[src/rtl/pc_sequencer_if.sv]
// Fetch-stage control bundle between decode/execute (master) and the PC sequencer (slave).
interface pc_sequencer_if #(
   parameter int unsigned ADDR_WIDTH = 16,
   parameter int unsigned RAS_DEPTH  = 4
) ();
   logic                          stall;
   logic                          exc;
   logic                          branch_taken;
   logic [ADDR_WIDTH-1:0]         branch_target;
   logic                          jump;
   logic                          call;
   logic [ADDR_WIDTH-1:0]         jump_target;
   logic                          ret;
   logic [ADDR_WIDTH-1:0]         pc;
   logic [$clog2(RAS_DEPTH):0]    ras_count;
   logic                          ras_underflow;

   modport master (
      output stall, exc, branch_taken, branch_target, jump, call, jump_target, ret,
      input  pc, ras_count, ras_underflow
   );

   modport slave (
      input  stall, exc, branch_taken, branch_target, jump, call, jump_target, ret,
      output pc, ras_count, ras_underflow
   );
endinterface

[src/rtl/pc_sequencer.sv]
// Next-PC selection for the fetch stage with a circular return-address stack.
module pc_sequencer #(
   parameter int unsigned ADDR_WIDTH   = 16,
   parameter int unsigned PC_STEP      = 1,
   parameter int unsigned RESET_VECTOR = 0,
   parameter int unsigned EXC_VECTOR   = 8,
   parameter int unsigned RAS_DEPTH    = 4
) (
   input logic          clk,
   input logic          reset,
   pc_sequencer_if.slave bus
);
   localparam int unsigned PW = $clog2(RAS_DEPTH);
   localparam int unsigned CW = PW + 1;

   // One source per cycle, listed in priority order; the datapath only decodes this.
   typedef enum logic [2:0] {
      SRC_EXC, SRC_HOLD, SRC_RET, SRC_UNDER, SRC_JUMP, SRC_CALL, SRC_BRANCH, SRC_SEQ
   } src_e;

   src_e                  src;
   logic [ADDR_WIDTH-1:0] pc_q, pc_d, pc_inc;
   logic [ADDR_WIDTH-1:0] ras_q [RAS_DEPTH];
   logic [PW-1:0]         top_q, top_d, top_dec;
   logic [CW-1:0]         cnt_q, cnt_d;
   logic                  under_q, under_d;
   logic                  push;

   assign pc_inc  = pc_q + ADDR_WIDTH'(PC_STEP);
   assign top_dec = top_q - PW'(1);

   always_comb begin
      src = SRC_SEQ;
      if (bus.exc)
         src = SRC_EXC;
      else if (bus.stall)
         src = SRC_HOLD;
      else if (bus.ret)
         src = (cnt_q == '0) ? SRC_UNDER : SRC_RET;
      else if (bus.jump)
         src = bus.call ? SRC_CALL : SRC_JUMP;
      else if (bus.branch_taken)
         src = SRC_BRANCH;
   end

   always_comb begin
      pc_d    = pc_inc;
      top_d   = top_q;
      cnt_d   = cnt_q;
      under_d = 1'b0;
      push    = 1'b0;
      case (src)
         SRC_EXC: begin
            pc_d  = ADDR_WIDTH'(EXC_VECTOR);
            cnt_d = '0;
            top_d = '0;
         end
         SRC_HOLD:   pc_d = pc_q;
         SRC_RET: begin
            pc_d  = ras_q[top_dec];
            top_d = top_dec;
            cnt_d = cnt_q - CW'(1);
         end
         SRC_UNDER:  under_d = 1'b1;
         SRC_JUMP:   pc_d = bus.jump_target;
         SRC_CALL: begin
            // Full stack keeps counting at RAS_DEPTH; the wrapped top pointer overwrites the oldest entry.
            pc_d  = bus.jump_target;
            push  = 1'b1;
            top_d = top_q + PW'(1);
            if (cnt_q != CW'(RAS_DEPTH))
               cnt_d = cnt_q + CW'(1);
         end
         SRC_BRANCH: pc_d = bus.branch_target;
         default:    pc_d = pc_inc;
      endcase
   end

   always_ff @(posedge clk) begin
      if (reset) begin
         pc_q    <= ADDR_WIDTH'(RESET_VECTOR);
         top_q   <= '0;
         cnt_q   <= '0;
         under_q <= 1'b0;
      end else begin
         pc_q    <= pc_d;
         top_q   <= top_d;
         cnt_q   <= cnt_d;
         under_q <= under_d;
      end
   end

   always_ff @(posedge clk) begin
      if (!reset && push)
         ras_q[top_q] <= pc_inc;
   end

   assign bus.pc            = pc_q;
   assign bus.ras_count     = cnt_q;
   assign bus.ras_underflow = under_q;
endmodule

[src/flat_wrapper.sv]
// flat-port wrapper written by rule: the top's interface ports become plain ports
module pc_sequencer_flat 
#(
   parameter int unsigned ADDR_WIDTH   = 16,
   parameter int unsigned PC_STEP      = 1,
   parameter int unsigned RESET_VECTOR = 0,
   parameter int unsigned EXC_VECTOR   = 8,
   parameter int unsigned RAS_DEPTH    = 4
)
  (clk, reset, bus_stall, bus_exc, bus_branch_taken, bus_branch_target, bus_jump, bus_call, bus_jump_target, bus_ret, bus_pc, bus_ras_count, bus_ras_underflow);
  pc_sequencer_if #(.ADDR_WIDTH(ADDR_WIDTH), .RAS_DEPTH(RAS_DEPTH)) bus_i ();
  input logic clk;
  input logic reset;
  input wire logic [$bits(bus_i.stall)-1:0] bus_stall;
  input wire logic [$bits(bus_i.exc)-1:0] bus_exc;
  input wire logic [$bits(bus_i.branch_taken)-1:0] bus_branch_taken;
  input wire logic [$bits(bus_i.branch_target)-1:0] bus_branch_target;
  input wire logic [$bits(bus_i.jump)-1:0] bus_jump;
  input wire logic [$bits(bus_i.call)-1:0] bus_call;
  input wire logic [$bits(bus_i.jump_target)-1:0] bus_jump_target;
  input wire logic [$bits(bus_i.ret)-1:0] bus_ret;
  output wire logic [$bits(bus_i.pc)-1:0] bus_pc;
  output wire logic [$bits(bus_i.ras_count)-1:0] bus_ras_count;
  output wire logic [$bits(bus_i.ras_underflow)-1:0] bus_ras_underflow;
  assign bus_i.stall = bus_stall;
  assign bus_i.exc = bus_exc;
  assign bus_i.branch_taken = bus_branch_taken;
  assign bus_i.branch_target = bus_branch_target;
  assign bus_i.jump = bus_jump;
  assign bus_i.call = bus_call;
  assign bus_i.jump_target = bus_jump_target;
  assign bus_i.ret = bus_ret;
  assign bus_pc = bus_i.pc;
  assign bus_ras_count = bus_i.ras_count;
  assign bus_ras_underflow = bus_i.ras_underflow;
  pc_sequencer #(.ADDR_WIDTH(ADDR_WIDTH), .PC_STEP(PC_STEP), .RESET_VECTOR(RESET_VECTOR), .EXC_VECTOR(EXC_VECTOR), .RAS_DEPTH(RAS_DEPTH)) u_core (.clk(clk), .reset(reset), .bus(bus_i));
endmodule
[config.mk]
export PLATFORM = ihp-sg13g2
export DESIGN_NAME = pc_sequencer_flat
export DESIGN_NICKNAME = d
export VERILOG_FILES = /design/src/rtl/pc_sequencer_if.sv /design/src/rtl/pc_sequencer.sv /design/src/flat_wrapper.sv
export SDC_FILE = /design/constraint.sdc
export NUM_CORES = 1
export LEC_CHECK = 0
export BUFFER_PORTS_ARGS = -buffer_cell sg13g2_buf_2
export CAP_MARGIN = 10
export CORE_MARGIN = 25
export CORE_UTILIZATION = 55
export CTS_CLUSTER_SIZE = 8
export DETAILED_ROUTE_END_ITERATION = 8
export PLACE_DENSITY = 0.89
export SKIP_CTS_REPAIR_TIMING = 1
export SYNTH_ARGS = -nofsm -noshare
export SYNTH_HDL_FRONTEND = slang
export SYNTH_SLANG_ARGS = --single-unit
[constraint.sdc]
create_clock -name clk -period 2.4 [get_ports clk]
set_input_delay 0 -clock clk [delete_from_list [all_inputs] [get_ports clk]]
set_output_delay 0 -clock clk [all_outputs]
set_load 0.01 [all_outputs]
# Word level (Yosys, flattened, before mapping)
# Memory sizes are Yosys's and may differ from the RTL's.
# Cells that the tools add are included.
[totals] reg_bits=22 elab_cells=40 out_inout_bits=20 mem_count=1 in_bits=40 ramBits=64
[mem_list] name="u_core.ras_q" depth=4 width=16 rd=1 rd_ports_with_merged_regs=0 wr=1 line_no="pc_sequencer.sv:23" rtl="logic [ADDR_WIDTH-1:0] ras_q [RAS_DEPTH];"
[op_classes] mux=15 reduce_logical=7 n_eq_ne=8 add_sub_neg=5
[ops] op="16-bit case mux with 5 select lines" n=1
[ops] op="16-bit by 1-bit adder with 16-bit output (second input constant)" n=1
[ops] op="3-bit two-way mux" n=5
[ops] op="3-bit equality test (second input constant)" n=3
[ops] op="3-bit case mux with 3 select lines" n=1
[ops] op="1-bit two-way mux" n=7
[ops] op="3-bit by 2-bit equality test with 1-bit output (second input constant)" n=2
[ops] op="3-bit logical NOT" n=2
[ops] op="2-bit case mux with 3 select lines" n=1
[ops] op="3-bit by 1-bit adder with 3-bit output (second input constant)" n=1
[ops] op="3-bit by 1-bit equality test with 1-bit output (second input constant)" n=1
[ops] op="3-bit inequality test (second input constant)" n=1
[ops] op="3-bit nonzero test" n=1
[ops] op="3-bit by 1-bit subtractor with 3-bit output (second input constant)" n=1
[ops] op="2-bit by 1-bit adder with 2-bit output (second input constant)" n=1
[ops] op="2-bit by 1-bit inequality test with 1-bit output (second input constant)" n=1
[ops] op="2-bit AND reduction" n=1
[ops] op="2-bit OR reduction" n=1
[ops] op="2-bit by 1-bit subtractor with 2-bit output (second input constant)" n=1
[ops] op="1-bit logical AND" n=1
[ops] op="1-bit logical NOT" n=1

# Logic depth before layout (Yosys ltp)
# Gate-level depths: netlist (run 1).
[depth] ltp_word=10 mapped_depth=9 depth_no_buf=5

# Least setup slack after synthesis (run 1)
# No wires, ideal clock.
[synth_path] path_kind="register to register" startpoint="reg u_core.cnt_q[0] (netlist: u_core.bus.ras_count[0])" endpoint="mem u_core.ras_q[2][10]" t_arrival_ns=1.199 required_ns=2.282 path_slack_ns=1.083 synth_period_minus_slack_ns=1.317 setup_time_ns=0.118 n_path_buf=4 path_stages_with_launch=10 path_cell_list="dfrbpq_1 buf_8 or3_1 a21o_1 buf_4 nor3_2 nand4_1 buf_4 buf_8 mux2_1"
[synth_via] elab_chain_len=10
[synth_lines] element="from (decl)" line_no="pc_sequencer.sv:25" rtl="logic [CW-1:0] cnt_q, cnt_d;"
[synth_lines] element="from (signal assigned)" line_no="pc_sequencer.sv:88" rtl="cnt_q <= cnt_d;"
[synth_lines] element="3-bit logical NOT" line_no="pc_sequencer.sv:39" rtl="src = (cnt_q == '0) ? SRC_UNDER : SRC_RET;"
[synth_lines] element="1-bit two-way mux" line_no="pc_sequencer.sv:39"
[synth_lines] element="3-bit two-way mux" line_no="pc_sequencer.sv:38" rtl="else if (bus.ret)"
[synth_lines] element="3-bit two-way mux" line_no="pc_sequencer.sv:36" rtl="else if (bus.stall)"
[synth_lines] element="3-bit two-way mux" line_no="pc_sequencer.sv:34" rtl="if (bus.exc)"
[synth_lines] element="3-bit equality test" line_no="pc_sequencer.sv:52" rtl="case (src)"
[synth_lines] element="1-bit two-way mux" line_no="pc_sequencer.sv:52"
[synth_lines] element="1-bit logical AND" line_no="pc_sequencer.sv:94" rtl="if (!reset && push)"
[synth_lines] element="1-bit two-way mux" line_no="pc_sequencer.sv:94"
[synth_lines] element="1-bit two-way mux (implied by the code)" line_no="pc_sequencer.sv:95" rtl="ras_q[top_q] <= pc_inc;"
[synth_lines] element="to (decl)" line_no="pc_sequencer.sv:23"
# No other way between the ends.

# Worst setup path after layout (run 1)
[layout_path] startpoint="reg u_core.top_q[1]" endpoint="reg u_core.pc_q[9] (netlist: u_core.bus.pc[9])"
[layout_via] elab_chain_len=3
[layout_lines] element="from (decl)" line_no="pc_sequencer.sv:24" rtl="logic [PW-1:0] top_q, top_d, top_dec;"
[layout_lines] element="from (signal assigned)" line_no="pc_sequencer.sv:87" rtl="top_q <= top_d;"
[layout_lines] element="2-bit by 1-bit subtractor with 2-bit output" line_no="pc_sequencer.sv:30" rtl="assign top_dec = top_q - PW'(1);"
[layout_lines] element="memory read 4 x 16 bit"
[layout_lines] element="16-bit case mux with 5 select lines" line_no="pc_sequencer.sv:52"
[layout_lines] element="to (signal assigned)" line_no="pc_sequencer.sv:81" rtl="pc_q <= ADDR_WIDTH'(RESET_VECTOR);"
[layout_lines] element="to (signal assigned)" line_no="pc_sequencer.sv:86" rtl="pc_q <= pc_d;"
[layout_lines] element="to (decl)" line_no="pc_sequencer.sv:22" rtl="logic [ADDR_WIDTH-1:0] pc_q, pc_d, pc_inc;"
# No other way between the ends.
# A chain may end at the register's enable or synchronous reset.

==> impl_metrics.toml, run 1 <==
[timing]
final_max_slew_viol_count = 0
fin_skew_ns = 0.00409
maxSlewHeadroom_pct = 79.6
tns_ns = 0
worstMarginPinSlew_ns = 0.513
final.period_utilization_pct = 79.1
fmax_mhz = 527
rsz0062_at_grt = "no"
layout_setup_ws_ns = 0.501
hold_violations = 0
setup-violations-final = 0
drv_fanout = 1
min_period_ns = 1.90

[worst_setup_path]
reg2reg_to = "u_core.bus.pc[9]"
reg2reg_from = "u_core.top_q[1]"
critPathMaxFanout = 6
critPathCapture = "u_core.bus.pc[9]"
max_stage_delay_ns = 0.41
cp.arrival_ns = 2.11
startpoint_type = "flop"
critPathKind = "flop to flop"
endpoint_kind = "flop"
slowest_stage = "dlygate4sd3_1"
startpoint = "u_core.top_q[1]"
critPathRequiredTime_ns = 2.61
reg2regPathDepth = 6
crit_chain = "buf_1 > buf_1 > mux4_1 > a221oi_1 > dlygate4sd3_1 > a221oi_1"
rrSetupSlack_ns = 0.50

[placement]
dp.final_hpwl_mm = 13.9
dp_slack_ns = 0.643
port_buffers = 59
gp_congestion = 0.540

[yosys]
synth_cells = 446
netlist_area_um2 = 8510
yosys-top-cells-count = "dfrbpq_1 (86), nor2_1 (37), a21oi_1 (33)"
synth_area_leaders = "dfrbpq_1 (49%), mux4_1 (7.2%), a221oi_1 (5.5%)"
ys_warn_count = 1
yosys.cell_types.count = 34
yosysTopAreaCellShare_pct = 49.5
syn_avg_cell_area_um2 = 19.1
ys_ff_latch = 86
yosysMostFrequentCell = "dfrbpq_1"
synth_seq_area_share_pct = 49.5
synthFlopType = "dfrbpq_1"
synth_largest_area_cell = "dfrbpq_1"

[floorplanning]
die_w_um = 174
tap_cells = 0
design.core.area_um2 = 15000
chipHeight_um = 174
start_util_pct = 56.8
io_pins = 60
placementRows = 32
die_area_um2 = 30400

[clock_tree]
cts.htree.levels = 4
path_clk_slew_ns = 0.04
clock_latency_ns = 0.34
clock-sinks = 86
cts_buffers = 17
root_buffer = "buf_4"
tritoncts = "built"
clockBufferDepth = 2

[pwr]
ir_drop_uv = 7020
power_w = 0.00315
p_leak_nw = 358
pwr_density_cell_nw_per_um2 = 303

[cells_and_area]
num_antenna_cells = 0
final_nets = 677
area_growth_pct = 22.2
fill_cells = 634
drive_gt1_share_pct = 14.0

[global_routing]
antenna_found_initial = 0
grt_overflow = 0
grt_max_degree = 17
grt_pass1_wl_mm = 27.8
grt_util_all_layers_pct = 7.97
grt_pass1_vias = 3982

[flow_run]
cap_viol_max_count = 0

[drt]
viasPerCell = 6.57
dr.pass1.iters = 4
wl_per_cell_um = 30.0
wl_mm = 19.3
first_iter_violations = 273
ant_nets = 0
drcViolationCount = 0
num_vias = 4237

[hold_path]
hold_path.class = "primary input to flop"

[outcome]
violations = "fanout limit"
status = "complete, but fails checks"
metal layers:
layer   vias up  GRT usage, %  wire [um]
Metal5        -             0          0
Metal1     1990             -          -
Metal4        0        0.0581       1490
Metal2     1999          20.3       9860
Metal3      248          12.4       7990
per-stage QoR:
stage	hold WS, ns	utilization, %	instance area (um^2)	instances
2_1_floorplan	0.148	-	9130	531
3_3_place_gp	0.202	63.7	9540	593
3_5_place_dp	0.205	63.7	9540	593
4_1_cts	-0.153	66.7	9990	620
5_1_grt	0.00159	69.4	10400	645
6_report	0.00410	69.4	10400	645
worst min-delay path by stage:
stage	to	cells past startpoint	slack, ns	from
floorplan	u_core.bus.ras_count[2]	2	0.15	reset
global placement	u_core.bus.ras_count[0]	2	0.20	reset
detailed placement	u_core.bus.ras_count[0]	2	0.21	reset
CTS	u_core.bus.ras_count[0]	2	-0.15	reset
global route	u_core.bus.pc[13]	4	0.002	bus_jump_target[13]
finish	u_core.bus.pc[15]	4	0.004	bus_jump_target[15]
sequential cells by signal, indices dropped and copies added, names as in the netlist:
register and flops:
u_core.ras_q 64, u_core.bus.ras_count 3, u_core.top_q 2, u_core.bus.pc 16, u_core.bus.ras_underflow 1
critical path: cells and delay by family (launching register included):
family / cells / cell delay, ns
flip-flops: 1 / 0.24
buffers and inverters: 3 / 1.02
AO/OA/AOI/OAI: 2 / 0.20
multiplexers: 1 / 0.30
logic make-up (layout without fill, tap and decap cells):
group / count (synthesis) / in the layout / synth area share, %
flops: 86 / 86 / 49.5
simple gates: 124 / 124 / 13.6
other cells: 1 / 86 / 0.0853
mux: 39 / 39 / 12.1
compound gates: 107 / 107 / 14.3
buf+inv: 68 / 182 / 6.80
xor+xnor: 21 / 21 / 3.58
where the power goes:
group	switching, W	total (W)	internal, W
logic	0.000123	0.000222	0.0000991
registers	0.0000280	0.00203	0.00201
clock network	0.000379	0.000894	0.000515
total	0.000529	0.00315	0.00262
cell usage in the layout (no fill, tap or decap):
| cell | n |
|---|---|
| nor3_1 | 8 |
| xnor2_1 | 20 |
| a21oi_2 | 2 |
| and2_1 | 4 |
| a21o_1 | 17 |
| xor2_1 | 1 |
| and3_1 | 1 |
| a21oi_1 | 33 |
| nand2b_1 | 8 |
| or4_1 | 2 |
| or2_1 | 2 |
| nor4_1 | 1 |
| buf_8 | 16 |
| nor4_2 | 8 |
| nand2_2 | 1 |
| buf_2 | 59 |
| a221oi_1 | 32 |
| dfrbpq_1 | 86 |
| mux2_1 | 23 |
| a22oi_1 | 1 |
| nand3b_1 | 1 |
| o21ai_1 | 22 |
| nand2_1 | 32 |
| buf_1 | 40 |
| or3_1 | 1 |
| nor2_1 | 37 |
| inv_1 | 41 |
| dlygate4sd3_1 | 25 |
| nor3_2 | 3 |
| nand3_1 | 6 |
| nand4_1 | 7 |
| buf_4 | 1 |
| nor2b_1 | 2 |
| mux4_1 | 16 |
| tiehi | 86 |
final cells by class:
cell class | count | area, um^2 | share of cell area (%)
sequential | 86 | 4210 | 40.5
multi-input combinational | 291 | 3710 | 35.7
timing repair buffer | 124 | 1230 | 11.9
tie | 86 | 624 | 6.00
clock buffer | 17 | 392 | 3.77
inverter | 31 | 169 | 1.62
clock inverter | 10 | 54.4 | 0.523
No activity file was read; power rests on OpenSTA's default activity.
==> run 2: changes to the inputs <==
- clock period: 2.4 -> 1.95 ns (I/O delays scaled with it)
==> impl_metrics.toml, run 2 (same netlist as run 1, synthesis figures left out) <==
[outcome]
status = "complete, but fails checks"
violations = "fanout limit"

[cells_and_area]
area_growth_pct = 22.0
drive_gt1_share_pct = 14.8
final_cell_mix = "dfrbpq_1 (86), tiehi (86), buf_2 (64)"
final_util_pct = 69.3
fill_cells = 652
top_register = "u_core.ras_q"
num_antenna_cells = 0
final_nets = 676
largest_register_ffs = 64

[timing]
rsz0062_at_grt = "no"
min_period_ns = 1.70
final.period_utilization_pct = 87.3
final_max_slew_viol_count = 0
tns_ns = 0
setup-violations-final = 0
drv_fanout = 1
maxSlewHeadroom_pct = 83.1
holdWs_ns = 0.00575
fin_skew_ns = 0.00613
hold_violations = 0
fmax_mhz = 587
worstMarginPinSlew_ns = 0.425

[worst_setup_path]
max_stage_delay_ns = 0.41
critPathKind = "primary input to flop"
crit_chain = "dlygate4sd3_1 > buf_2 > nor2b_1 > buf_2 > buf_1 > a21o_1 > a221oi_1 > dlygate4sd3_1 > a221oi_1"
worst-path-buf-inv = 5
endpoint_kind = "flop"
cp.arrival_ns = 1.90
crit_family = "buffers and inverters"
startpoint_type = "primary input"
slowest_stage = "dlygate4sd3_1"
critPathMaxFanout = 8
critPathRequiredTime_ns = 2.15

[pwr]
ir_drop_uv = 4850
pwr_density_cell_nw_per_um2 = 374
power_w = 0.00388
p_leak_nw = 357

[floorplanning]
chipHeight_um = 174
die_w_um = 174
placementRows = 32
start_util_pct = 56.8
tap_cells = 0
io_pins = 60
design.core.area_um2 = 15000
die_area_um2 = 30400

[global_routing]
antenna_found_initial = 0
grt_pass1_vias = 3956
grt_overflow = 0
grt_pass1_wl_mm = 27.9
grt_max_degree = 17
grt_util_all_layers_pct = 8.14

[placement]
port_buffers = 59
gp_congestion = 0.540
dp.final_hpwl_mm = 14.0

[flow_run]
cap_viol_max_count = 0

[drt]
num_vias = 4150
ant_nets = 0
viasPerCell = 6.44
dr.pass1.iters = 5
wl_per_cell_um = 29.5
drcViolationCount = 0
first_iter_violations = 306
wl_mm = 19.0

[clock_tree]
clockBufferDepth = 2
path_clk_slew_ns = 0.04
cts.htree.levels = 4
cts_buffers = 17
clock_latency_ns = 0.34
root_buffer = "buf_4"
clock-sinks = 86
tritoncts = "built"

[hold_path]
hold_path.class = "primary input to flop"
## run 2: changes by cell type in the layout (fill, tap and decap cells not counted)
cell,delta
dlygate4sd3_1,-2
buf_2,+5
buf_1,-4
## run 2: final cells by class
type                    instances  area, um^2  area share, %
clock inverters                10        54.4          0.524
multi-input cells             291        3710           35.8
repair buffers                123        1220           11.7
inverters                      31         169           1.63
clock buffers                  17         392           3.77
flip-flops and latches         86        4210           40.6
tie cells                      86         624           6.01
## run 2: final timing paths
| check | slack (ns) | to | start | depth (start not counted) |
|---|---|---|---|---|
| worst min-delay path | 0.006 | u_core.bus.pc[12] | bus_jump_target[12] | 4 |
| worst max register to register | 0.29 | u_core.bus.pc[14] | u_core.bus.ras_count[2] | 6 |
| worst max-delay path | 0.25 | u_core.bus.pc[14] | bus_exc | 9 |
| worst min register to register | 0.29 | u_core.ras_q[0][11] | u_core.ras_q[0][11] | 2 |
## run 2: power by group
part / switching (W) / internal, W / total, W
clock: 0.000472 / 0.000635 / 0.00111
combinational: 0.000150 / 0.000118 / 0.000268
sequential: 0.0000338 / 0.00247 / 0.00250
## run 2: routing by layer
layer / wire length, um / track usage, % / up-vias
Metal1: - / - / 1989
Metal2: 9630 / 20.5 / 1950
Metal3: 8120 / 12.6 / 208
Metal4: 1210 / 0.334 / 3
Metal5: 20 / 0 / -
## run 2: worst register-to-register path: cells and delay by family (launching register included)
kind	cells	stage delay, ns
buffers and inverters	1	0.41
AND/OR/NAND/NOR	1	0.21
flip-flops	1	0.23
AO/OA/AOI/OAI	4	0.69
## run 2: per-stage QoR
stage / instances / instance area, um^2 / worst slack (ns)
detailed placement: 594 / 9560 / 0.329
CTS: 621 / 10000 / 0.307
floorplan: 531 / 9130 / 0.633
finish: 644 / 10400 / 0.247
global route: 644 / 10400 / 0.130
global placement: 594 / 9560 / 0.413
